The PDK used here is ASAP7 with modified .lib files: the timing, capacitance and power values were changed, while the .lef, .gds and wire RC files are unchanged. All results below are for the modified .lib, and differ from what the original PDK gives.

===== src/rtl/demux_rr_par_pkg.sv =====
// -----------------------------------------------------------------------------
// demux_rr_par_pkg
// Shared phy package for the round-robin lane demultiplexer.
// Contents:
//   clog2()        - pointer width helper (never returns less than 1 bit)
//   ch_lsb()       - channel slicing rule: channel k occupies [k*BW +: BW]
//   PHY_*_DEFAULT  - default word width and channel count for the phy path
//   rel_kind_e     - what the group control decided to do at the next edge
// -----------------------------------------------------------------------------
package demux_rr_par_pkg;

  localparam int PHY_BW_DEFAULT  = 8;
  localparam int PHY_NCH_DEFAULT = 4;

  // Width needed to index 'value' channels; at least one bit so that a
  // 2-channel build still has a real pointer register.
  function automatic int clog2(input int value);
    int width;
    width = 1;
    while ((1 << width) < value) width++;
    return width;
  endfunction

  // Low bit of channel 'ch' inside a packed NCH*BW output bus.
  function automatic int ch_lsb(input int ch, input int bw);
    return ch * bw;
  endfunction

  // Group-level action taken at the coming clock edge.
  typedef enum logic [1:0] {
    REL_NONE    = 2'd0,  // keep filling (or idle)
    REL_FULL    = 2'd1,  // last channel written, release whole group
    REL_FLUSH   = 2'd2,  // release only the filled channels
    REL_DISCARD = 2'd3   // gap realign: drop partial group silently
  } rel_kind_e;

endpackage


===== src/rtl/demux_rr_par_if.sv =====
// -----------------------------------------------------------------------------
// demux_rr_par_if
// Bus bundle between a word source and the round-robin demux.
// Signals:
//   data_in   [BW]      incoming serial word
//   valid_in            data_in valid this cycle
//   flush               emit current partial group at the next edge
//   data_out  [NCH*BW]  channel k at [k*BW +: BW]
//   valid_out [NCH]     per-channel one-cycle release pulse
//   ptr       [PTR_W]   channel the next valid word lands in
//   grp_cnt   [CNT_W]   completed full groups since reset
// Modports:
//   master - word source / observer (drives data_in, valid_in, flush)
//   slave  - the demux itself
// -----------------------------------------------------------------------------
interface demux_rr_par_if
  import demux_rr_par_pkg::*;
#(
  parameter int BW    = PHY_BW_DEFAULT,
  parameter int NCH   = PHY_NCH_DEFAULT,
  parameter int CNT_W = 16
);

  localparam int PTR_W = clog2(NCH);

  logic [BW-1:0]     data_in;
  logic              valid_in;
  logic              flush;
  logic [NCH*BW-1:0] data_out;
  logic [NCH-1:0]    valid_out;
  logic [PTR_W-1:0]  ptr;
  logic [CNT_W-1:0]  grp_cnt;

  modport master (
    output data_in,
    output valid_in,
    output flush,
    input  data_out,
    input  valid_out,
    input  ptr,
    input  grp_cnt
  );

  modport slave (
    input  data_in,
    input  valid_in,
    input  flush,
    output data_out,
    output valid_out,
    output ptr,
    output grp_cnt
  );

endinterface


===== src/rtl/demux_rr_ptr.sv =====
// -----------------------------------------------------------------------------
// demux_rr_ptr
// Round-robin write pointer, fill mask and group control decode.
// Ports:
//   clk_f, reset_L  block clock, async active-low reset
//   valid_in        a word is accepted this cycle (into channel ptr)
//   flush           release the partial group at this edge
//   ptr             channel the next valid word is written to
//   rel_mask        channels whose output register loads at this edge
//   grp_done        a full group completes at this edge
// -----------------------------------------------------------------------------
module demux_rr_ptr
  import demux_rr_par_pkg::*;
#(
  parameter int NCH          = PHY_NCH_DEFAULT,
  parameter bit ALIGN_ON_GAP = 1'b0,
  parameter int PTR_W        = clog2(NCH)
) (
  input  logic             clk_f,
  input  logic             reset_L,
  input  logic             valid_in,
  input  logic             flush,
  output logic [PTR_W-1:0] ptr,
  output logic [NCH-1:0]   rel_mask,
  output logic             grp_done
);

  localparam logic [PTR_W-1:0] LAST_PTR = PTR_W'(NCH - 1);

  logic [NCH-1:0]   fill;
  logic [NCH-1:0]   fill_now;
  logic [NCH-1:0]   fill_nxt;
  logic [PTR_W-1:0] ptr_nxt;
  rel_kind_e        rel_kind;

  // Fill mask as it stands once this cycle's word (if any) is counted, so a
  // flush on the same edge as a word includes that word.
  always_comb begin
    fill_now = fill;
    if (valid_in) fill_now[ptr] = 1'b1;
  end

  // Group decision. Full completion outranks flush (and so counts once even
  // when both happen together); flush outranks the gap realign.
  always_comb begin
    rel_kind = REL_NONE;
    if (valid_in && (ptr == LAST_PTR)) begin
      rel_kind = REL_FULL;
    end else if (flush && (fill_now != '0)) begin
      rel_kind = REL_FLUSH;
    end else if (ALIGN_ON_GAP && !valid_in && (fill != '0)) begin
      rel_kind = REL_DISCARD;
    end
  end

  // Every group action restarts the group at channel 0; otherwise a valid
  // word just advances the pointer with a natural power-of-two wrap.
  always_comb begin
    rel_mask = '0;
    grp_done = 1'b0;
    ptr_nxt  = ptr;
    fill_nxt = fill;
    case (rel_kind)
      REL_FULL: begin
        rel_mask = '1;
        grp_done = 1'b1;
        ptr_nxt  = '0;
        fill_nxt = '0;
      end
      REL_FLUSH: begin
        rel_mask = fill_now;
        ptr_nxt  = '0;
        fill_nxt = '0;
      end
      REL_DISCARD: begin
        ptr_nxt  = '0;
        fill_nxt = '0;
      end
      default: begin
        if (valid_in) begin
          ptr_nxt  = ptr + PTR_W'(1);
          fill_nxt = fill_now;
        end
      end
    endcase
  end

  // Pointer and fill state.
  always_ff @(posedge clk_f or negedge reset_L) begin
    if (!reset_L) begin
      ptr  <= '0;
      fill <= '0;
    end else begin
      ptr  <= ptr_nxt;
      fill <= fill_nxt;
    end
  end

endmodule


===== src/rtl/demux_rr_par.sv =====
// -----------------------------------------------------------------------------
// demux_rr_par
// Parametrised 1:NCH round-robin lane demultiplexer. Consecutive valid words
// are dealt into NCH staging registers and each completed (or flushed) group
// is released to the channel outputs in one aligned cycle.
// Ports:
//   clk_f    block clock, rising edge
//   reset_L  asynchronous active-low reset
//   bus      demux_rr_par_if.slave: data_in/valid_in/flush in,
//            data_out/valid_out/ptr/grp_cnt out
// -----------------------------------------------------------------------------
module demux_rr_par
  import demux_rr_par_pkg::*;
#(
  parameter int BW           = PHY_BW_DEFAULT,
  parameter int NCH          = PHY_NCH_DEFAULT,
  parameter bit ALIGN_ON_GAP = 1'b0,
  parameter int CNT_W        = 16
) (
  input  logic           clk_f,
  input  logic           reset_L,
  demux_rr_par_if.slave  bus
);

  localparam int PTR_W = clog2(NCH);

  logic [PTR_W-1:0]  ptr;
  logic [NCH-1:0]    rel_mask;
  logic              grp_done;
  logic [BW-1:0]     stage    [NCH];
  logic [BW-1:0]     rel_word [NCH];
  logic [NCH*BW-1:0] data_q;
  logic [NCH-1:0]    valid_q;
  logic [CNT_W-1:0]  grp_cnt_q;

  demux_rr_ptr #(
    .NCH          (NCH),
    .ALIGN_ON_GAP (ALIGN_ON_GAP),
    .PTR_W        (PTR_W)
  ) u_ptr (
    .clk_f    (clk_f),
    .reset_L  (reset_L),
    .valid_in (bus.valid_in),
    .flush    (bus.flush),
    .ptr      (ptr),
    .rel_mask (rel_mask),
    .grp_done (grp_done)
  );

  // Staging registers. A staged word is only ever read while its fill bit is
  // set, so stale contents after a release or discard are harmless.
  always_ff @(posedge clk_f or negedge reset_L) begin
    if (!reset_L) begin
      for (int k = 0; k < NCH; k++) stage[k] <= '0;
    end else if (bus.valid_in) begin
      stage[ptr] <= bus.data_in;
    end
  end

  // The word arriving this cycle bypasses its staging register so the
  // completing word lands in the outputs on the same edge.
  always_comb begin
    for (int k = 0; k < NCH; k++) begin
      rel_word[k] = stage[k];
      if (bus.valid_in && (ptr == PTR_W'(k))) rel_word[k] = bus.data_in;
    end
  end

  // Output registers only move on a release; unreleased channels keep their
  // last values and valid_out is a one-cycle pulse.
  always_ff @(posedge clk_f or negedge reset_L) begin
    if (!reset_L) begin
      data_q    <= '0;
      valid_q   <= '0;
      grp_cnt_q <= '0;
    end else begin
      valid_q <= rel_mask;
      for (int k = 0; k < NCH; k++) begin
        if (rel_mask[k]) data_q[ch_lsb(k, BW) +: BW] <= rel_word[k];
      end
      if (grp_done) grp_cnt_q <= grp_cnt_q + CNT_W'(1);
    end
  end

  assign bus.data_out  = data_q;
  assign bus.valid_out = valid_q;
  assign bus.ptr       = ptr;
  assign bus.grp_cnt   = grp_cnt_q;

endmodule


===== src/flat_wrapper.sv =====
// flat-port wrapper written by rule: the top's interface ports become plain ports
module demux_rr_par_flat import demux_rr_par_pkg::*;
#(
  parameter int BW           = PHY_BW_DEFAULT,
  parameter int NCH          = PHY_NCH_DEFAULT,
  parameter bit ALIGN_ON_GAP = 1'b0,
  parameter int CNT_W        = 16
)
  (clk_f, reset_L, bus_data_in, bus_valid_in, bus_flush, bus_data_out, bus_valid_out, bus_ptr, bus_grp_cnt);
  demux_rr_par_if #(.BW(BW), .NCH(NCH), .CNT_W(CNT_W)) bus_i ();
  input  logic clk_f;
  input  logic reset_L;
  input wire logic [$bits(bus_i.data_in)-1:0] bus_data_in;
  input wire logic [$bits(bus_i.valid_in)-1:0] bus_valid_in;
  input wire logic [$bits(bus_i.flush)-1:0] bus_flush;
  output wire logic [$bits(bus_i.data_out)-1:0] bus_data_out;
  output wire logic [$bits(bus_i.valid_out)-1:0] bus_valid_out;
  output wire logic [$bits(bus_i.ptr)-1:0] bus_ptr;
  output wire logic [$bits(bus_i.grp_cnt)-1:0] bus_grp_cnt;
  assign bus_i.data_in = bus_data_in;
  assign bus_i.valid_in = bus_valid_in;
  assign bus_i.flush = bus_flush;
  assign bus_data_out = bus_i.data_out;
  assign bus_valid_out = bus_i.valid_out;
  assign bus_ptr = bus_i.ptr;
  assign bus_grp_cnt = bus_i.grp_cnt;
  demux_rr_par #(.BW(BW), .NCH(NCH), .ALIGN_ON_GAP(ALIGN_ON_GAP), .CNT_W(CNT_W)) u_core (.clk_f(clk_f), .reset_L(reset_L), .bus(bus_i));
endmodule

===== config.mk =====
export PLATFORM = asap7
export DESIGN_NAME = demux_rr_par_flat
export DESIGN_NICKNAME = d
export VERILOG_FILES = /design/src/rtl/demux_rr_par_pkg.sv /design/src/rtl/demux_rr_par_if.sv /design/src/rtl/demux_rr_ptr.sv /design/src/rtl/demux_rr_par.sv /design/src/flat_wrapper.sv
export SDC_FILE = /design/constraint.sdc
export NUM_CORES = 1
export LEC_CHECK = 0
export BUFFER_PORTS_ARGS = -buffer_cell BUFx2_ASAP7_75t_R
export CELL_PAD_IN_SITES_DETAIL_PLACEMENT = 1
export CELL_PAD_IN_SITES_GLOBAL_PLACEMENT = 2
export CORE_ASPECT_RATIO = 1.4
export CORE_UTILIZATION = 42
export CORNER = WC
export DETAILED_ROUTE_END_ITERATION = 6
export PLACE_DENSITY = 0.85
export SYNTH_ARGS = -nofsm -noshare
export SYNTH_HDL_FRONTEND = slang
export SYNTH_HIERARCHICAL = 1
export SYNTH_MINIMUM_KEEP_SIZE = 0
export SYNTH_SLANG_ARGS = --single-unit
export WC_NLDM_LIB_FILES = /design/modified/asap7sc7p5t_AO_RVT_SS_nldm_211120.lib /design/modified/asap7sc7p5t_INVBUF_RVT_SS_nldm_220122.lib /design/modified/asap7sc7p5t_OA_RVT_SS_nldm_211120.lib /design/modified/asap7sc7p5t_SIMPLE_RVT_SS_nldm_211120.lib /design/modified/asap7sc7p5t_SEQ_RVT_SS_nldm_220123.lib

===== constraint.sdc =====
# times in ps, capacitances in fF
create_clock -name clk_f -period 910 [get_ports clk_f]
set_clock_uncertainty 5 [all_clocks]
set_input_delay 45.5 -clock clk_f [delete_from_list [all_inputs] [get_ports clk_f]]
set_output_delay 45.5 -clock clk_f [all_outputs]
set_load 1 [all_outputs]

===== asap7_excerpts/config.mk =====
# From asap7/config.mk (excerpt)
# The design's config.mk overrides what is set with ?=.
export DONT_USE_CELLS          = *x1p*_ASAP7* *xp*_ASAP7*
export DONT_USE_CELLS          += SDF* ICG*
export MIN_ROUTING_LAYER       ?= M2
export MIN_CLK_ROUTING_LAYER   ?= M4
export MAX_ROUTING_LAYER       ?= M7

===== asap7_excerpts/tech.lef =====
# From asap7/lef/asap7_tech_1x_201209.lef (excerpt)
LAYER M2
  TYPE ROUTING ;
  DIRECTION HORIZONTAL ;
  WIDTH 0.018 ;
  PITCH 0.045 0.036 ;
END M2
LAYER M3
  TYPE ROUTING ;
  DIRECTION VERTICAL ;
  PITCH 0.036 ;
  WIDTH 0.018 ;
END M3
LAYER M4
  TYPE ROUTING ;
  DIRECTION HORIZONTAL ;
  PITCH 0.048 ;
  WIDTH 0.024 ;
END M4
LAYER M5
  TYPE ROUTING ;
  DIRECTION VERTICAL ;
  PITCH 0.048 ;
  WIDTH 0.024 ;
END M5
LAYER M6
  TYPE ROUTING ;
  DIRECTION HORIZONTAL ;
  PITCH 0.064 ;
  WIDTH 0.032 ;
END M6
LAYER M7
  TYPE ROUTING ;
  DIRECTION VERTICAL ;
  PITCH 0.064 ;
  WIDTH 0.032 ;
  TYPE ROUTING ;
  DIRECTION VERTICAL ;
END M7
# From asap7/lef/asap7sc7p5t_28_R_1x_220121a.lef (excerpt)
SITE asap7sc7p5t
  CLASS CORE ;
  SIZE 0.054 BY 0.270 ;
END asap7sc7p5t

===== asap7_excerpts/setRC.tcl =====
# From asap7/setRC.tcl (excerpt)
# Resistance in kohm and capacitance in fF, per um of wire. Final timing uses extracted values instead.
set_layer_rc -layer M2 -resistance 4.62311E-02 -capacitance 1.84542E-01
set_layer_rc -layer M3 -resistance 3.63251E-02 -capacitance 1.53955E-01
set_layer_rc -layer M4 -resistance 2.03083E-02 -capacitance 1.89434E-01
set_layer_rc -layer M5 -resistance 1.93005E-02 -capacitance 1.71593E-01
set_layer_rc -layer M6 -resistance 1.18619E-02 -capacitance 1.76146E-01
set_layer_rc -layer M7 -resistance 1.25311E-02 -capacitance 1.47030E-01
set_wire_rc -signal -resistance 3.23151E-02 -capacitance 1.73323E-01
set_wire_rc -clock -resistance 5.13971E-02 -capacitance 1.44549E-01

===== asap7_excerpts/modified/cells.lib =====
/* Modified .lib (not the original ASAP7 values) */
/* An excerpt, not the whole library; the values are the modified ones that the flow read. It holds,
   for a selection of cell families, the type with the most total area after synthesis (run 1). It
   also covers part of the worst setup path after synthesis (run 1). Some of that path's arcs have
   their delay table, with only the index points near the path's slews and loads. Where several
   tables fit an arc's edges, the slowest sets its delay; tables that set no delay on this path are
   left out. Further tables are examples, with their first few index points only. All files have the
   units and conditions of the first. Everything else is left out. */
/* /design/modified/asap7sc7p5t_AO_RVT_SS_nldm_211120.lib (modified) */
library (asap7sc7p5t_AO_RVT_SS_nldm_211120) {
  delay_model : table_lookup;
  capacitive_load_unit (1,ff);
  leakage_power_unit : "1pW";
  time_unit : "1ps";
  voltage_unit : "1V";
  nom_voltage : 0.63;
  lu_table_template (delay_template_7x7_x1) {
    variable_1 : input_net_transition;
    variable_2 : total_output_net_capacitance;
  }
  cell (AO21x1_ASAP7_75t_R) {
    area : 0.08748;
    leakage_power () {
      value : 845.652;
    }
    pin (Y) {
      direction : output;
      function : "(A1 * A2) + (B)";
      timing () {
        related_pin : "A1";
        timing_sense : positive_unate;
        timing_type : combinational;
        cell_rise (delay_template_7x7_x1) {
          index_1 ("5, 10");
          index_2 ("0.72, 1.44, 2.88");
          values ( \
            "22.0774, 26.7753, 35.4307", \
            "23.2071, 27.9078, 36.562" \
          );
        }
      }
    }
    pin (A1) {
      direction : input;
      capacitance : 0.452765;
    }
    pin (A2) {
      direction : input;
      capacitance : 0.464862;
    }
    pin (B) {
      direction : input;
      capacitance : 0.465644;
    }
  }
}
/* /design/modified/asap7sc7p5t_INVBUF_RVT_SS_nldm_220122.lib (modified) */
library (asap7sc7p5t_INVBUF_RVT_SS_nldm_211120) {
  lu_table_template (delay_template_7x7_x1) {
    variable_1 : input_net_transition;
    variable_2 : total_output_net_capacitance;
  }
  power_lut_template (power_template_7x7_x1) {
    variable_1 : input_transition_time;
    variable_2 : total_output_net_capacitance;
  }
  cell (BUFx2_ASAP7_75t_R) {
    area : 0.0729;
    leakage_power () {
      value : 1206.98;
    }
    pin (Y) {
      direction : output;
      function : "A";
      internal_power () {
        related_pin : "A";
        rise_power (power_template_7x7_x1) {
          index_1 ("5, 10, 20");
          index_2 ("1.44, 2.88");
          values ( \
            "0.171168, 0.178964", \
            "0.168801, 0.176336", \
            "0.163595, 0.16998" \
          );
        }
      }
    }
    pin (A) {
      direction : input;
      capacitance : 0.369745;
    }
  }
  cell (BUFx3_ASAP7_75t_R) {
    area : 0.08748;
    pin (Y) {
      direction : output;
      function : "A";
      timing () {
        related_pin : "A";
        timing_sense : positive_unate;
        timing_type : combinational;
        cell_fall (delay_template_7x7_x1) {
          index_1 ("10, 20, 40");
          index_2 ("2.88, 5.76");
          values ( \
            "42.0441, 49.9969", \
            "47.2016, 55.1739", \
            "56.9687, 64.971" \
          );
        }
      }
    }
    pin (A) {
      direction : input;
      capacitance : 0.429026;
    }
  }
  cell (INVx1_ASAP7_75t_R) {
    area : 0.04374;
    leakage_power () {
      value : 381.865;
    }
    pin (Y) {
      direction : output;
      function : "!A";
      timing () {
        related_pin : "A";
        timing_sense : negative_unate;
        timing_type : combinational;
        cell_rise (delay_template_7x7_x1) {
          index_1 ("20, 40, 80");
          index_2 ("1.44, 2.88, 5.76, 11.52");
          values ( \
            "21.6311, 31.6608, 51.5197, 91.2446", \
            "28.9723, 39.8583, 59.7745, 99.3787", \
            "38.8816, 53.9179, 76.1816, 115.909" \
          );
        }
      }
    }
    pin (A) {
      direction : input;
      capacitance : 0.416712;
    }
  }
}
/* /design/modified/asap7sc7p5t_OA_RVT_SS_nldm_211120.lib (modified) */
library (asap7sc7p5t_OA_RVT_SS_nldm_211120) {
  lu_table_template (delay_template_7x7_x1) {
    variable_1 : input_net_transition;
    variable_2 : total_output_net_capacitance;
  }
  power_lut_template (power_template_7x7_x1) {
    variable_1 : input_transition_time;
    variable_2 : total_output_net_capacitance;
  }
  cell (OA21x2_ASAP7_75t_R) {
    area : 0.10206;
    leakage_power () {
      value : 1247.84;
    }
    pin (Y) {
      direction : output;
      function : "(A1 * B) + (A2 * B)";
      timing () {
        related_pin : "A1";
        timing_sense : positive_unate;
        timing_type : combinational;
        cell_rise (delay_template_7x7_x1) {
          index_1 ("5, 10, 20");
          index_2 ("1.44, 2.88");
          values ( \
            "42.2762, 50.3993", \
            "44.4198, 52.554", \
            "49.253, 57.3485" \
          );
        }
      }
      internal_power () {
        related_pin : "B";
        when : "(!A1 * A2)";
        rise_power (power_template_7x7_x1) {
          index_1 ("5, 10, 20");
          index_2 ("1.44, 2.88, 5.76");
          values ( \
            "0.216117, 0.225611, 0.234456", \
            "0.213093, 0.222252, 0.23125", \
            "0.207986, 0.21628, 0.225265" \
          );
        }
      }
    }
    pin (A1) {
      direction : input;
      capacitance : 0.389884;
    }
    pin (A2) {
      direction : input;
      capacitance : 0.412622;
    }
    pin (B) {
      direction : input;
      capacitance : 0.404022;
    }
  }
}
/* /design/modified/asap7sc7p5t_SIMPLE_RVT_SS_nldm_211120.lib (modified) */
library (asap7sc7p5t_SIMPLE_RVT_SS_nldm_211120) {
  lu_table_template (delay_template_7x7_x1) {
    variable_1 : input_net_transition;
    variable_2 : total_output_net_capacitance;
  }
  cell (AND4x1_ASAP7_75t_R) {
    area : 0.10206;
    leakage_power () {
      value : 636.364;
    }
    pin (Y) {
      direction : output;
      function : "(A * B * C * D)";
      timing () {
        related_pin : "A";
        timing_sense : positive_unate;
        timing_type : combinational;
        cell_rise (delay_template_7x7_x1) {
          index_1 ("5, 10");
          index_2 ("0.72, 1.44");
          values ( \
            "36.0481, 42.0414", \
            "37.0035, 42.9755" \
          );
        }
      }
    }
    pin (A) {
      direction : input;
      capacitance : 0.481163;
    }
    pin (B) {
      direction : input;
      capacitance : 0.444519;
    }
    pin (C) {
      direction : input;
      capacitance : 0.441359;
    }
    pin (D) {
      direction : input;
      capacitance : 0.458038;
    }
  }
  cell (NAND2x1_ASAP7_75t_R) {
    area : 0.08748;
    leakage_power () {
      value : 795.522;
    }
    pin (Y) {
      direction : output;
      function : "(!A) + (!B)";
      timing () {
        related_pin : "A";
        timing_sense : negative_unate;
        timing_type : combinational;
        cell_rise (delay_template_7x7_x1) {
          index_1 ("5, 10");
          index_2 ("0.72, 1.44");
          values ( \
            "19.6251, 25.8479", \
            "21.7807, 28.057" \
          );
        }
      }
    }
    pin (A) {
      direction : input;
      capacitance : 0.860156;
    }
    pin (B) {
      direction : input;
      capacitance : 0.859733;
    }
  }
  cell (NOR2x1_ASAP7_75t_R) {
    area : 0.08748;
    leakage_power () {
      value : 1000.87;
    }
    pin (Y) {
      direction : output;
      function : "(!A * !B)";
      timing () {
        related_pin : "A";
        timing_sense : negative_unate;
        timing_type : combinational;
        cell_rise (delay_template_7x7_x1) {
          index_1 ("5, 10, 20");
          index_2 ("0.72, 1.44, 2.88");
          values ( \
            "16.0364, 21.384, 31.9625", \
            "17.9133, 23.3006, 33.9226", \
            "21.1625, 26.5901, 37.2767" \
          );
        }
      }
    }
    pin (A) {
      direction : input;
      capacitance : 0.705154;
    }
    pin (B) {
      direction : input;
      capacitance : 0.716741;
    }
  }
  cell (OR3x1_ASAP7_75t_R) {
    area : 0.08748;
    leakage_power () {
      value : 769.114;
    }
    pin (Y) {
      direction : output;
      function : "(A) + (B) + (C)";
    }
    pin (A) {
      direction : input;
      capacitance : 0.58213;
    }
    pin (B) {
      direction : input;
      capacitance : 0.541557;
    }
    pin (C) {
      direction : input;
      capacitance : 0.542109;
    }
  }
  cell (OR5x1_ASAP7_75t_R) {
    area : 0.11664;
    pin (Y) {
      direction : output;
      function : "(A) + (B) + (C) + (D) + (E)";
      timing () {
        related_pin : "C";
        timing_sense : positive_unate;
        timing_type : combinational;
        cell_fall (delay_template_7x7_x1) {
          index_1 ("20, 40");
          index_2 ("0.72, 1.44");
          values ( \
            "88.3627, 97.2651", \
            "92.6268, 101.556" \
          );
        }
      }
    }
    pin (A) {
      direction : input;
      capacitance : 0.512041;
    }
    pin (B) {
      direction : input;
      capacitance : 0.460823;
    }
    pin (C) {
      direction : input;
      capacitance : 0.459186;
    }
    pin (D) {
      direction : input;
      capacitance : 0.460542;
    }
    pin (E) {
      direction : input;
      capacitance : 0.49997;
    }
  }
  cell (TIEHIx1_ASAP7_75t_R) {
    area : 0.04374;
    leakage_power () {
      value : 0.598116;
    }
    pin (H) {
      direction : output;
      function : "1";
    }
  }
  cell (XNOR2x1_ASAP7_75t_R) {
    area : 0.17496;
    pin (Y) {
      direction : output;
      function : "(A * B) + (!A * !B)";
      timing () {
        related_pin : "B";
        timing_sense : negative_unate;
        timing_type : combinational;
        when : "!A";
        cell_rise (delay_template_7x7_x1) {
          index_1 ("40, 80");
          index_2 ("0.72, 1.44, 2.88");
          values ( \
            "22.6811, 28.1263, 37.6479", \
            "28.1517, 34.8393, 46.4189" \
          );
        }
      }
    }
    pin (A) {
      direction : input;
      capacitance : 1.25379;
    }
    pin (B) {
      direction : input;
      capacitance : 1.26173;
    }
  }
  cell (XNOR2x2_ASAP7_75t_R) {
    area : 0.16038;
    leakage_power () {
      value : 2591.17;
    }
    pin (Y) {
      direction : output;
      function : "(A * B) + (!A * !B)";
    }
    pin (A) {
      direction : input;
      capacitance : 0.811972;
    }
    pin (B) {
      direction : input;
      capacitance : 0.772912;
    }
  }
}
/* /design/modified/asap7sc7p5t_SEQ_RVT_SS_nldm_220123.lib (modified) */
library (asap7sc7p5t_SEQ_RVT_SS_nldm_220123) {
  lu_table_template (delay_template_7x7) {
    variable_1 : input_net_transition;
    variable_2 : total_output_net_capacitance;
  }
  power_lut_template (passive_power_template_7x1) {
    variable_1 : input_transition_time;
  }
  cell (DFFASRHQNx1_ASAP7_75t_R) {
    area : 0.37908;
    leakage_power () {
      value : 2122.33;
    }
    pin (QN) {
      direction : output;
      function : "IQN";
      timing () {
        related_pin : "CLK";
        timing_sense : non_unate;
        timing_type : rising_edge;
        cell_fall (delay_template_7x7) {
          index_1 ("5, 10");
          index_2 ("0.72, 1.44, 2.88");
          values ( \
            "88.3798, 98.6682, 114.283", \
            "90.3951, 100.707, 116.325" \
          );
        }
      }
    }
    pin (CLK) {
      direction : input;
      capacitance : 0.316807;
      internal_power () {
        when : "(!D * !RESETN * !SETN * !QN)";
        rise_power (passive_power_template_7x1) {
          index_1 ("5, 10");
          values ( \
            "0.176182, 0.174878" \
          );
        }
      }
    }
    pin (D) {
      direction : input;
      capacitance : 0.385302;
    }
    pin (RESETN) {
      direction : input;
      capacitance : 0.513938;
    }
    pin (SETN) {
      direction : input;
      capacitance : 0.749279;
    }
    ff (IQN,IQNN) {
      clear : "!SETN";
      clocked_on : "CLK";
      next_state : "!D";
      preset : "!RESETN";
    }
  }
}

Results with the modified .lib:
Cells and area after synthesis (run 1), for the excerpt's cell types
{"cell_type": "DFFASRHQNx1", "count": 90, "area_um2": 34.117}
{"cell_type": "BUFx2", "count": 49, "area_um2": 3.572}
{"cell_type": "OA21x2", "count": 34, "area_um2": 3.470}
{"cell_type": "INVx1", "count": 76, "area_um2": 3.324}
{"cell_type": "NAND2x1", "count": 31, "area_um2": 2.712}
{"cell_type": "XNOR2x2", "count": 11, "area_um2": 1.764}
{"cell_type": "AO21x1", "count": 17, "area_um2": 1.487}
{"cell_type": "OR3x1", "count": 17, "area_um2": 1.487}
{"cell_type": "AND4x1", "count": 9, "area_um2": 0.919}
{"cell_type": "NOR2x1", "count": 10, "area_um2": 0.875}
{"cell_type": "BUFx3", "count": 7, "area_um2": 0.612}
{"cell_type": "OR5x1", "count": 2, "area_um2": 0.233}
{"cell_type": "XNOR2x1", "count": 1, "area_um2": 0.175}
{"cell_type": "TIEHIx1", "count": 2, "area_um2": 0.087}
{"cell_type": "other types (14)", "count": 67, "area_um2": 7.465}
{"cell_type": "total", "count": 423, "area_um2": 62.300}

Worst setup path after synthesis (run 1), arc by arc
OpenSTA, ideal clock, no wires.
{"block": "synth_path_start", "path_type": "reg2reg", "launch_clock_arrival_ps": 0.0}
{"cell_type": "DFFASRHQNx1", "arc": "CLK to QN", "edge_in_out": "rise to fall", "input_transition_ps": 0.0, "fanout": 1, "load_fF": 0.37, "cell_delay_ps": 81.4}
{"cell_type": "BUFx2", "arc": "A to Y", "edge_in_out": "fall to fall", "input_transition_ps": 33.3, "fanout": 6, "load_fF": 3.20, "cell_delay_ps": 60.9}
{"cell_type": "OR3x1", "arc": "A to Y", "edge_in_out": "fall to fall", "input_transition_ps": 33.3, "fanout": 5, "load_fF": 2.08, "cell_delay_ps": 71.1}
{"cell_type": "INVx1", "arc": "A to Y", "edge_in_out": "fall to rise", "input_transition_ps": 41.8, "fanout": 6, "load_fF": 3.07, "cell_delay_ps": 41.8}
{"cell_type": "INVx1", "arc": "A to Y", "edge_in_out": "rise to fall", "input_transition_ps": 56.2, "fanout": 4, "load_fF": 2.12, "cell_delay_ps": 34.2}
{"cell_type": "OR5x1", "arc": "C to Y", "edge_in_out": "fall to fall", "input_transition_ps": 36.9, "fanout": 1, "load_fF": 0.43, "cell_delay_ps": 88.4}
{"cell_type": "BUFx3", "arc": "A to Y", "edge_in_out": "fall to fall", "input_transition_ps": 29.0, "fanout": 9, "load_fF": 5.31, "cell_delay_ps": 58.3}
{"cell_type": "OR5x1", "arc": "D to Y", "edge_in_out": "fall to fall", "input_transition_ps": 35.5, "fanout": 1, "load_fF": 1.26, "cell_delay_ps": 101.4}
{"cell_type": "XNOR2x1", "arc": "B to Y", "edge_in_out": "fall to rise", "input_transition_ps": 40.9, "fanout": 1, "load_fF": 0.39, "cell_delay_ps": 20.3}
{"block": "synth_capture", "arrival_time_ps": 557.7, "required_ps": 864.2, "slack_ps": 306.5}

Results with the modified .lib:
==> results of run 1 <==
[worst max path at each step]
stage | from | to | slack, ps | cells after the start
5_1_grt | u_core/u_ptr/ptr[0] | u_core/bus.grp_cnt[8] | 260 | 6
3_3_place_gp | bus_valid_in | u_core/bus.grp_cnt[14] | 266 | 8
2_1_floorplan | u_core/u_ptr/ptr[0] | u_core/bus.grp_cnt[14] | 306 | 8
3_5_place_dp | bus_valid_in | u_core/bus.grp_cnt[14] | 250 | 8
4_1_cts | u_core/u_ptr/ptr[0] | u_core/bus.grp_cnt[8] | 278 | 6
6_report | u_core/u_ptr/ptr[0] | u_core/bus.grp_cnt[8] | 279 | 6
[flip-flops by register name (all words and copies together) (netlist names)]
| register | flops |
|---|---|
| u_core/stage | 32 |
| u_core/u_ptr/fill | 4 |
| u_core/bus.grp_cnt | 16 |
| u_core/bus.valid_out | 4 |
| u_core/bus.data_out | 32 |
| u_core/u_ptr/ptr | 2 |
[cell usage in the layout, fill, tap and decap left out, types with 2 or more instances in the layout]
cell / netlist / layout
INVx1: 76 / 76
AND2x2: 5 / 5
BUFx6f: 6 / 2
OR4x1: 13 / 13
AND4x1: 9 / 9
BUFx8: 0 / 2
BUFx4: 0 / 10
AO21x1: 17 / 17
OR3x1: 17 / 17
OR5x1: 2 / 2
TIEHIx1: 2 / 90
OAI21x1: 19 / 19
NOR2x1: 10 / 10
OA21x2: 34 / 34
OA211x2: 2 / 2
XNOR2x2: 11 / 11
BUFx10: 0 / 2
BUFx2: 49 / 85
AND3x1: 6 / 6
DFFASRHQNx1: 90 / 90
AOI21x1: 9 / 9
NAND2x1: 31 / 31
[area by class of cell]
class,instances,share of cell area
Tap cell,106,0.0426
Tie cell,90,0.0543
Sequential cell,90,0.470
Clock buffer,14,0.0241
Multi-Input combinational cell,191,0.269
Inverter,77,0.0466
Clock inverter,2,0.00261
Timing Repair Buffer,87,0.0899
[per-layer routing]
layer	up-vias	share of wire	global-route usage	wire length (um)
M6	0	0	0	0
M7	-	0	0	0
M4	36	0.074	0.0267	83
M2	2122	0.36	0.146	409
M5	0	0.033	0.0233	37
M3	159	0.53	0.150	594
M1	1446	-	-	-
[timing repair]
| item | CTS | global route |
|---|---|---|
| gates resized for setup | 0 | 0 |
| hold buffers | 20 | 0 |
| endpoints found under the hold margin | 126 | 0 |
[critical path, cell delays in order (launching register included)]
cell         delay, ps
DFFASRHQNx1        136
OR3x1               90
INVx1               48
INVx1               40
OR5x1              146
OR4x1               91
XNOR2x2             46
[power breakdown]
group / internal, mW / switching (mW)
Clock: 0.0353 / 0.0241
Sequential: 0.117 / 0.0196
Combinational: 0.0821 / 0.0494
Total: 0.235 / 0.0931
[cell families (layout without fill, tap and decap cells)]
group	count (synthesis)	in the layout
buf+inv	140	180
xor+xnor	12	12
simple gates	96	96
flops	90	90
compound gates	83	83
other cells	2	90
==> summary.txt, run 1 <==
Run status
  • Status: finished, final reports clean

Detailed routing
  • DR vias: roughly 3800
  • Total wire length: 1120 um
  • Initial drt markers: 69
  • # DRC: 0
  • Wire length per cell: between 1.5 and 2 um
  • DR vias/cell: around 5.7
  • Routed Antenna Nets: 0
  • TritonRoute pass-1 iters: 4

STA
  • Final slew viol count: 0
  • Max Clk Rate: 1580 MHz
  • Min Tclk post-route: 631 ps
  • WHS: 6.46 ps
  • Final Worst Setup Slack: 279 ps
  • RSZ-0062 raised after global routing: no
  • Final Cycle Share: 0.693
  • Max-slew headroom: 0.102
  • Setup violators final: 0
  • Worst-margin pin slew: approximately 290 ps
  • Fin. Hold Viols: 0
  • Setup TNS: 0 ps

Die
  • Row Count: 53
  • Initial Utilization: 0.424
  • Die area: between 200 and 250 um2
  • # IOs: 66
  • Die W: approximately 12 um
  • Vert. Die Dim: 16.4 um
  • Core Region: approximately 150 um2

Synthesis
  • Ranking of synthesized cells by area: DFFASRHQNx1 (55%), BUFx2 (5.7%), OA21x2 (5.6%)
  • Post-synthesis average cell area: 0.147 um2
  • Post-synthesis sequential area ratio: 0.548
  • Ys async rst share: 1.00
  • Top cells by count, synth: DFFASRHQNx1 (90), INVx1 (76), BUFx2 (49), OA21x2 (34), NAND2x1 (31)
  • Ys flop type: DFFASRHQNx1
  • Largest family of logic cells by synthesized area: simple AND/OR/NAND/NOR gates
  • Ys Warns: 34
  • Yosys top cell by area: DFFASRHQNx1
  • Adder-cell area share of the yosys netlist: 0
  • Library cells used by synthesis: 28
  • Top-count cell post-synth: DFFASRHQNx1
  • Yosys top cell area share: 0.548
  • Synthesized instance count: 423
  • Register bit total from synthesis: 90
  • Compound-Gate Fraction of Synth Area: 0.140
  • Simple-gate share of the synthesized area: 0.143
  • Xor/xnor share of the synthesized area: 0.0311
  • Syn Std Cell Area: around 62 um2

Cells and area
  • Fill cells: 972
  • Multi-input logic area: 19.5 um2
  • Post-Layout Cell Count: about 660
  • Final core occ: 0.494
  • Layout cell share with drive strength beyond 1: 0.289
  • Layout area overhead: 16.4%
  • Final Net Count: between 500 and 600
  • Sequential cell area: 34.1 um2
  • ANT cells: 0
  • Post-route cell area: 72.5 um2

Worst setup path
  • Critical Path Start Type: register
  • Crit path max fanout: 9
  • Worst R2R End: u_core/bus.grp_cnt[8]
  • R2r startpoint: u_core/u_ptr/ptr[0]
  • CP required: 1005 ps
  • FF-to-FF setup slack: 279 ps
  • Cell depth of the worst flop-to-flop path: 6
  • Worst setup path class: register to register
  • CP Capture Type: register
  • CP arrival: 726 ps

GRT
  • Total track usage: 0.0707
  • Vias in the first global route: ~3700
  • Remaining Overflow, GRT: 0
  • Largest net degree at the start of global routing: 91
  • First-pass GRT wire length: between 1500 and 2000 um

CTS
  • Reg clk slew, reported paths: 48 ps
  • Sink Count: 90
  • Clk Latency, worst-skew pair: 130 ps
  • Worst-case clock buffer depth: 2
  • CTS tree: built
  • Cts bufs inserted: 9
  • CTS root buf: BUFx4
  • Htree depth: 3
  • Post-CTS Setup Inserts: 0

Pwr
  • Leak: 339 nW
  • PD cells: 4520 mW/mm2
  • PnR Total Power: 0.328 mW
  • Worst VDD drop: between 1000 and 1500 uV

Placement
  • Placed Cells: 621
  • Buffers on Ports: 65
  • Setup WS pre-CTS: 250 ps
  • Placed cell areas: 69.1 um2
  • Post-DP HPWL: between 800 and 900 um
  • Placer's final routability congestion estimate: around 0.54

Job
  • Max Cap Violations: 0

Min path
  • Min-delay worst type: input port to asynchronous set/reset pin
Power figures use the tool's default switching activity.
==> run 2, diff against run 1 <==
--- a/config.mk
+++ b/config.mk
@@ -9,10 +9,10 @@
 export CELL_PAD_IN_SITES_DETAIL_PLACEMENT = 1
 export CELL_PAD_IN_SITES_GLOBAL_PLACEMENT = 2
 export CORE_ASPECT_RATIO = 1.4
-export CORE_UTILIZATION = 42
+export CORE_UTILIZATION = 35
 export CORNER = WC
 export DETAILED_ROUTE_END_ITERATION = 6
-export PLACE_DENSITY = 0.85
+export PLACE_DENSITY = 0.76
 export SYNTH_ARGS = -nofsm -noshare
 export SYNTH_HDL_FRONTEND = slang
 export SYNTH_HIERARCHICAL = 1
==> constraint.sdc (replaced) <==
# times in ps, capacitances in fF
create_clock -name clk_f -period 510 [get_ports clk_f]
set_clock_uncertainty 5 [all_clocks]
set_input_delay 25.5 -clock clk_f [delete_from_list [all_inputs] [get_ports clk_f]]
set_output_delay 25.5 -clock clk_f [all_outputs]
set_load 1 [all_outputs]
Results with the modified .lib:
==> summary.txt, run 2 (same netlist as run 1, synthesis figures left out) <==
Run status
  • Status: finished with violations (was finished, final reports clean)
  • Failing checks: negative setup slack

Die
  • Die area: 236 um2 (was 202 um2)
  • # IOs: 66 (unchanged)
  • Die W: 13.3 um (was 12.3 um)
  • Core Region: 176 um2 (was 147 um2)
  • Vert. Die Dim: 17.8 um (was 16.4 um)
  • Row Count: 58 (was 53)
  • Initial Utilization: 0.354 (was 0.424)

Placement
  • Placed Cells: 641 (was 621)
  • Buffers on Ports: 65 (unchanged)
  • Placed cell areas: 71.0 um2 (was 69.1 um2)
  • Placer's final routability congestion estimate: 0.523 (was 0.544)
  • Post-DP HPWL: 860 um (was 823 um)

STA
  • Worst-margin pin slew: 168 ps (was 287 ps)
  • Max-slew headroom: 0.474 (was 0.102)
  • Fin. Hold Viols: 0 (unchanged)
  • Final Cycle Share: 1.02 (was 0.693)
  • Final slew viol count: 0 (unchanged)
  • RSZ-0062 raised after global routing: yes (was no)
  • Setup violators final: 5 (was 0)
  • WHS: 6.21 ps (was 6.46 ps)
  • Final Worst Setup Slack: -11.1 ps (was 279 ps)
  • Min Tclk post-route: 521 ps (was 631 ps)
  • Max Clk Rate: 1920 MHz (was 1580 MHz)

CTS
  • CTS tree: built (unchanged)
  • CTS root buf: BUFx4 (unchanged)
  • Reg clk slew, reported paths: 49 ps (was 48 ps)
  • Cts bufs inserted: 9 (unchanged)
  • Sink Count: 90 (unchanged)
  • Htree depth: 3 (unchanged)
  • Worst-case clock buffer depth: 2 (unchanged)
  • Clk Latency, worst-skew pair: 130 ps (about the same)

Cells and area
  • Fill cells: 1112 (was 972)
  • Post-Layout Cell Count: 692 (was 657)
  • Final core occ: 0.430 (was 0.494)
  • Final Net Count: 584 (was 558)
  • Post-route cell area: 75.7 um2 (was 72.5 um2)
  • Layout cell share with drive strength beyond 1: 0.332 (was 0.289)
  • ANT cells: 0 (unchanged)
  • Layout area overhead: 21.5% (was 16.4%)
  • Most frequent cells in the layout: BUFx2 (96), DFFASRHQNx1 (90), TIEHIx1 (90) (was DFFASRHQNx1 (90), TIEHIx1 (90), BUFx2 (85))
  • Commonest non-fill, non-tap cell in the layout: BUFx2

Worst setup path
  • FF-to-FF setup slack: -11 ps (was 279 ps)
  • CP delay by family, top: simple AND/OR/NAND/NOR gates (unchanged)
  • Slowest cell on the critical path: OR5x2 (was OR5x1)
  • R2r startpoint: u_core/u_ptr/ptr[1] (was u_core/u_ptr/ptr[0])
  • Crit path max fanout: 5 (was 9)
  • CP Capture Type: register (unchanged)
  • Slowest stage delay, CP: 124 ps (was 146 ps)
  • Critical Path Start Type: register (unchanged)
  • CP required: 606 ps (was 1005 ps)
  • CP arrival: 617 ps (was 726 ps)
  • Worst R2R End: u_core/bus.grp_cnt[8] (unchanged)
  • Crit-path cells: OR3x1, INVx2, INVx4, OR5x2, OR4x1, XNOR2x2 (was OR3x1, INVx1, INVx1, OR5x1, OR4x1, XNOR2x2)
  • Worst setup path class: register to register (unchanged)
  • WP buf/inv: 2 (unchanged)
  • Cell depth of the worst flop-to-flop path: 6 (unchanged)

Job
  • Max Cap Violations: 0 (unchanged)

Detailed routing
  • DR vias: 3906 (was 3763)
  • Routed Antenna Nets: 0 (unchanged)
  • TritonRoute pass-1 iters: 2 (was 4)
  • Total wire length: 1190 um (was 1120 um)
  • Initial drt markers: 102 (was 69)
  • Wire length per cell: 1.72 um (was 1.71 um)
  • DR vias/cell: 5.64 (was 5.73)
  • # DRC: 0 (unchanged)

Pwr
  • Leak: 379 nW (was 339 nW)
  • Reg power frac: 0.405 (was 0.417)
  • Clk pwr share: 0.164 (was 0.181)
  • Sw Pwr: 0.172 mW (was 0.0931 mW)
  • Logic pwr share: 0.431 (was 0.401)
  • Sw Share: 0.286 (was 0.284)
  • PD cells: 7940 mW/mm2 (was 4520 mW/mm2)
  • Worst VDD drop: 2640 uV (was 1400 uV)
  • Internal cell power: 0.429 mW (was 0.235 mW)

GRT
  • Vias in the first global route: 3960 (was 3722)
  • Total track usage: 0.0644 (was 0.0707)
  • First-pass GRT wire length: 1970 um (was 1840 um)
  • Largest net degree at the start of global routing: 57 (was 91)
  • Remaining Overflow, GRT: 0 (unchanged)

Min path
  • Min-delay worst type: input port to asynchronous set/reset pin (unchanged)
-- run 2: cell count changes in the layout (fill, tap and decap cells not counted), sizes merged --
cell,change
BUF,+23
OR5,+1
INV,+1
-- run 2: cell type report --
type | count | area [um2] | area share
Sequential cell | 90 | 34.1 | 0.451
Tie cell | 90 | 3.94 | 0.0520
Inverter | 77 | 3.53 | 0.0466
Tap cell | 116 | 3.38 | 0.0447
Clock buffer | 12 | 1.50 | 0.0198
Clock inverter | 3 | 0.248 | 0.00328
Timing Repair Buffer | 112 | 9.29 | 0.123
Multi-Input combinational cell | 192 | 19.7 | 0.260
-- run 2: worst min-delay path, stage by stage --
cell and delay, ps:
BUFx2 26, BUFx2 33, BUFx4 50, BUFx6f 65
-- run 2: power groups by stage --
stage	sequential (mW)	clock, mW	combinational [mW]
after global placement	0.246	0	0.245
after detailed placement	0.247	0	0.247
after global routing	0.248	0.105	0.275
final	0.244	0.0983	0.259
after CTS	0.244	0.100	0.262
after floorplan	0.241	0	0.227
-- run 2: through the flow --
stage	TNS, ps	worst slack, ps	total power [mW]
after floorplan	-492	-58.0	0.468
after global placement	-88.1	-20.3	0.491
after detailed placement	-154	-29.1	0.494
after CTS	-48.0	-14.2	0.606
after global routing	-70.7	-18.9	0.628
final	-29.5	-11.1	0.601
-- run 2: repair_timing --
action,CTS,global route
pin swaps,5,4
endpoints found under the setup margin,22,8
setup buffers,1,1
cloned,1,0
endpoints found under the hold margin,106,0
hold buffers,33,0
-- run 2: worst max-delay path by stage --
stage                   startpoint                     end  cells after the start
4_1_cts        u_core/u_ptr/ptr[1]  u_core/bus.grp_cnt[13]                      6
3_3_place_gp   u_core/u_ptr/ptr[1]  u_core/bus.grp_cnt[13]                      6
2_1_floorplan  u_core/u_ptr/ptr[0]   u_core/bus.grp_cnt[8]                      8
6_report       u_core/u_ptr/ptr[1]   u_core/bus.grp_cnt[8]                      6
3_5_place_dp   u_core/u_ptr/ptr[1]  u_core/bus.grp_cnt[13]                      6
5_1_grt        u_core/u_ptr/ptr[1]  u_core/bus.grp_cnt[13]                      6
-- run 2: metal layers --
| layer | up-vias | wire length [um] | GRT usage | part of all wire |
|---|---|---|---|---|
| M5 | 0 | 24 | 0.0164 | 0.020 |
| M2 | 2215 | 429 | 0.129 | 0.36 |
| M1 | 1500 | - | - | - |
| M4 | 37 | 60 | 0.0206 | 0.050 |
| M7 | - | 0 | 0 | 0 |
| M6 | 0 | 0 | 0 | 0 |
| M3 | 154 | 679 | 0.146 | 0.57 |
==> run 3, diff against run 2 <==
--- a/config.mk
+++ b/config.mk
@@ -9,13 +9,11 @@
 export CELL_PAD_IN_SITES_DETAIL_PLACEMENT = 1
 export CELL_PAD_IN_SITES_GLOBAL_PLACEMENT = 2
 export CORE_ASPECT_RATIO = 1.4
-export CORE_UTILIZATION = 35
+export CORE_UTILIZATION = 36
 export CORNER = WC
 export DETAILED_ROUTE_END_ITERATION = 6
-export PLACE_DENSITY = 0.76
+export PLACE_DENSITY = 0.77
 export SYNTH_ARGS = -nofsm -noshare
 export SYNTH_HDL_FRONTEND = slang
-export SYNTH_HIERARCHICAL = 1
-export SYNTH_MINIMUM_KEEP_SIZE = 0
 export SYNTH_SLANG_ARGS = --single-unit
 export WC_NLDM_LIB_FILES = /design/modified/asap7sc7p5t_AO_RVT_SS_nldm_211120.lib /design/modified/asap7sc7p5t_INVBUF_RVT_SS_nldm_220122.lib /design/modified/asap7sc7p5t_OA_RVT_SS_nldm_211120.lib /design/modified/asap7sc7p5t_SIMPLE_RVT_SS_nldm_211120.lib /design/modified/asap7sc7p5t_SEQ_RVT_SS_nldm_220123.lib
Results with the modified .lib:
==> summary.txt, run 3 <==
Run status
  • Status: finished, final reports clean (was finished with violations)

CTS
  • Htree depth: 3 (unchanged)
  • Reg clk slew, reported paths: 49 ps (about the same)
  • Worst-case clock buffer depth: 2 (unchanged)
  • CTS root buf: BUFx4 (unchanged)
  • Sink Count: 90 (unchanged)
  • Clk Latency, worst-skew pair: 130 ps (about the same)
  • CTS tree: built (unchanged)
  • Cts bufs inserted: 9 (unchanged)

Detailed routing
  • M4 wire len: 81 um (was 60 um)
  • WL M2: 485 um (was 429 um)
  • Total wire length: 1340 um (was 1190 um)
  • DR vias/cell: 6.05 (was 5.64)
  • M3 WL: 733 um (was 679 um)
  • TritonRoute pass-1 iters: 4 (was 2)
  • Wire length per cell: 1.91 um (was 1.72 um)
  • Initial drt markers: 116 (was 102)
  • DR vias: 4262 (was 3906)
  • Routed Antenna Nets: 0 (unchanged)
  • # DRC: 0 (unchanged)

Synthesis
  • Synthesized instance count: 408 (was 423)
  • Post-synthesis average cell area: 0.152 um2 (was 0.147 um2)
  • Library cells used by synthesis: 28 (unchanged)
  • Yosys top cell by area: DFFASRHQNx1 (unchanged)
  • Ys async rst share: 1.00 (unchanged)
  • Yosys top cell area share: 0.550 (was 0.548)
  • Compound-Gate Fraction of Synth Area: 0.190 (was 0.140)
  • Register bit total from synthesis: 90 (unchanged)
  • Simple-gate share of the synthesized area: 0.108 (was 0.143)
  • Ys flop type: DFFASRHQNx1 (unchanged)
  • Adder-cell area share of the yosys netlist: 0 (unchanged)
  • Top-count cell post-synth: DFFASRHQNx1 (unchanged)
  • Largest family of logic cells by synthesized area: compound AO/OA/AOI/OAI gates (was simple AND/OR/NAND/NOR gates)
  • Post-synthesis sequential area ratio: 0.550 (was 0.548)
  • Syn Std Cell Area: 62.1 um2 (was 62.3 um2)
  • Top cells by count, synth: DFFASRHQNx1 (90), INVx1 (82), BUFx2 (28), AO21x1 (27), OA21x2 (27) (was DFFASRHQNx1 (90), INVx1 (76), BUFx2 (49), OA21x2 (34), NAND2x1 (31))
  • Xor/xnor share of the synthesized area: 0.0364 (was 0.0311)
  • Ys Warns: 1 (was 34)
  • Ranking of synthesized cells by area: DFFASRHQNx1 (55%), INVx1 (5.8%), AOI21x1 (4.5%) (was DFFASRHQNx1 (55%), BUFx2 (5.7%), OA21x2 (5.6%))

Die
  • Core Region: 170 um2 (was 176 um2)
  • Die area: 230 um2 (was 236 um2)
  • Die W: 13.1 um (was 13.3 um)
  • # IOs: 66 (unchanged)
  • Initial Utilization: 0.364 (was 0.354)
  • Row Count: 57 (was 58)
  • Vert. Die Dim: 17.5 um (was 17.8 um)

Cells and area
  • ANT cells: 0 (unchanged)
  • Final Net Count: 597 (was 584)
  • Post-route cell area: 78.1 um2 (was 75.7 um2)
  • Layout area overhead: 25.8% (was 21.5%)
  • Most frequent cells in the layout: BUFx2 (98), DFFASRHQNx1 (90), TIEHIx1 (90) (was BUFx2 (96), DFFASRHQNx1 (90), TIEHIx1 (90))
  • Fill cells: 1117 (was 1112)
  • Commonest non-fill, non-tap cell in the layout: BUFx2 (unchanged)
  • Final core occ: 0.458 (was 0.430)
  • Layout cell share with drive strength beyond 1: 0.358 (was 0.332)

GRT
  • Vias in the first global route: 4225 (was 3960)
  • Remaining Overflow, GRT: 0 (unchanged)
  • Total track usage: 0.0740 (was 0.0644)
  • Largest net degree at the start of global routing: 56 (was 57)
  • First-pass GRT wire length: 2130 um (was 1970 um)

Pwr
  • Internal cell power: 0.430 mW (was 0.429 mW)
  • Reg power frac: 0.378 (was 0.405)
  • Logic pwr share: 0.439 (was 0.431)
  • Sw Share: 0.276 (was 0.286)
  • Sw Pwr: 0.164 mW (was 0.172 mW)
  • Worst VDD drop: 2300 uV (was 2640 uV)
  • Leak: 408 nW (was 379 nW)
  • PnR Total Power: 0.595 mW (was 0.601 mW)
  • Clk pwr share: 0.183 (was 0.164)
  • PD cells: 7620 mW/mm2 (was 7940 mW/mm2)

Placement
  • Placed cell areas: 72.9 um2 (was 71.0 um2)
  • Buffers on Ports: 65 (unchanged)
  • Setup WS pre-CTS: 16.5 ps (was -29.1 ps)
  • Placer's final routability congestion estimate: 0.542 (was 0.523)
  • Post-DP HPWL: 955 um (was 860 um)

Worst setup path
  • CP delay by family, top: simple AND/OR/NAND/NOR gates (unchanged)
  • FF-to-FF setup slack: 8 ps (was -11 ps)
  • Worst R2R End: u_core.bus.grp_cnt[15] (was u_core/bus.grp_cnt[8])
  • Worst setup path class: register to register (unchanged)
  • CP Capture Type: register (unchanged)
  • Crit path from: u_core.bus.grp_cnt[9] (was u_core/u_ptr/ptr[1])
  • Critical Path Start Type: register (unchanged)
  • Cell depth of the worst flop-to-flop path: 4 (was 6)
  • Crit path max fanout: 3 (was 5)
  • CP required: 605 ps (was 606 ps)
  • Crit-path cells: OR4x1, OR5x1, OR5x1, XNOR2x2 (was OR3x1, INVx2, INVx4, OR5x2, OR4x1, XNOR2x2)
  • Critical path's most frequent cell: OR5x1
  • CP arrival: 597 ps (was 617 ps)
  • Slowest cell on the critical path: DFFASRHQNx1 (was OR5x2)
  • R2r startpoint: u_core.bus.grp_cnt[9] (was u_core/u_ptr/ptr[1])
  • WP buf/inv: 0 (was 2)
  • Slowest stage delay, CP: 120 ps (was 124 ps)

STA
  • Final Cycle Share: 0.984 (was 1.02)
  • Setup TNS: 0 ps (was -29.5 ps)
  • Min Tclk post-route: 502 ps (was 521 ps)
  • Final slew viol count: 0 (unchanged)
  • Worst-margin pin slew: 197 ps (was 168 ps)
  • RSZ-0062 raised after global routing: no (was yes)
  • Setup violators final: 0 (was 5)
  • Fin. Hold Viols: 0 (unchanged)
  • Max-slew headroom: 0.384 (was 0.474)
  • Max Clk Rate: 1990 MHz (was 1920 MHz)
  • Final Worst Setup Slack: 8.07 ps (was -11.1 ps)

Job
  • Max Cap Violations: 0 (unchanged)

Min path
  • Min-delay worst type: input port to asynchronous set/reset pin (unchanged)
==> run 3: repair_timing <==
action	4_1_cts	5_1_grt
pin swaps	0	0
gates cloned	0	2
hold buffers	31	2
setup buffers	1	2
hold endpoints to repair	80	2
endpoints found under the setup margin	1	14
==> run 3: layer usage <==
layer / vias up / GRT usage / share of wire
M4: 47 / 0.0206 / 0.060
M1: 1584 / - / -
M7: - / 0 / 0
M6: 0 / 0 / 0
M2: 2461 / 0.155 / 0.36
M5: 0 / 0.0215 / 0.032
M3: 170 / 0.162 / 0.55
==> run 3: per-stage QoR <==
step	instances	hold WS (ps)
6_report	704	1.48
5_1_grt	704	0.271
4_1_cts	698	0.409
3_5_place_dp	650	58.5
3_3_place_gp	650	58.8
2_1_floorplan	497	-10.6
==> run 3: logic make-up (layout without fill, tap and decap cells) <==
family                    count (synthesis)  in the layout
DFF                                      90             90
buffers and inverters                   125            218
AOI/OAI and AO/OA                       108            108
and+or+nand+nor                          70             70
other                                     1             90
xor gates and xnor gates                 14             14
==> run 3: worst register-to-register path, stage delays in order, from the launching register on <==
cell and delay [ps]:
DFFASRHQNx1 120, OR4x1 91, OR5x1 111, OR5x1 100, XNOR2x2 47
==> run 3: power groups by stage <==
stage	registers (mW)	clock network [mW]	logic [mW]
after floorplan	0.225	0	0.205
after global placement	0.230	0	0.250
after detailed placement	0.231	0	0.252
after CTS	0.226	0.111	0.263
after global routing	0.229	0.115	0.276
final	0.225	0.109	0.261
==> run 3: worst max path at each step <==
stage                                        end  slack, ps  cells past startpoint
after global placement    u_core.bus.grp_cnt[15]         25                      4
after CTS                 u_core.bus.grp_cnt[12]          5                      5
final                     u_core.bus.grp_cnt[15]          8                      4
after global routing      u_core.bus.grp_cnt[12]          1                      5
after floorplan            u_core.bus.grp_cnt[9]         14                      6
after detailed placement  u_core.bus.grp_cnt[14]         17                      4
==> run 3: area by class of cell <==
type / instances / area (um2) / share of cell area
tie: 90 / 3.94 / 0.0504
sequential: 90 / 34.1 / 0.437
inverter: 83 / 3.72 / 0.0476
timing repair buffer: 119 / 10.2 / 0.130
multi-input combinational: 192 / 20.8 / 0.267
tap: 114 / 3.32 / 0.0426
clock inverter: 2 / 0.146 / 0.00187
clock buffer: 14 / 1.84 / 0.0235
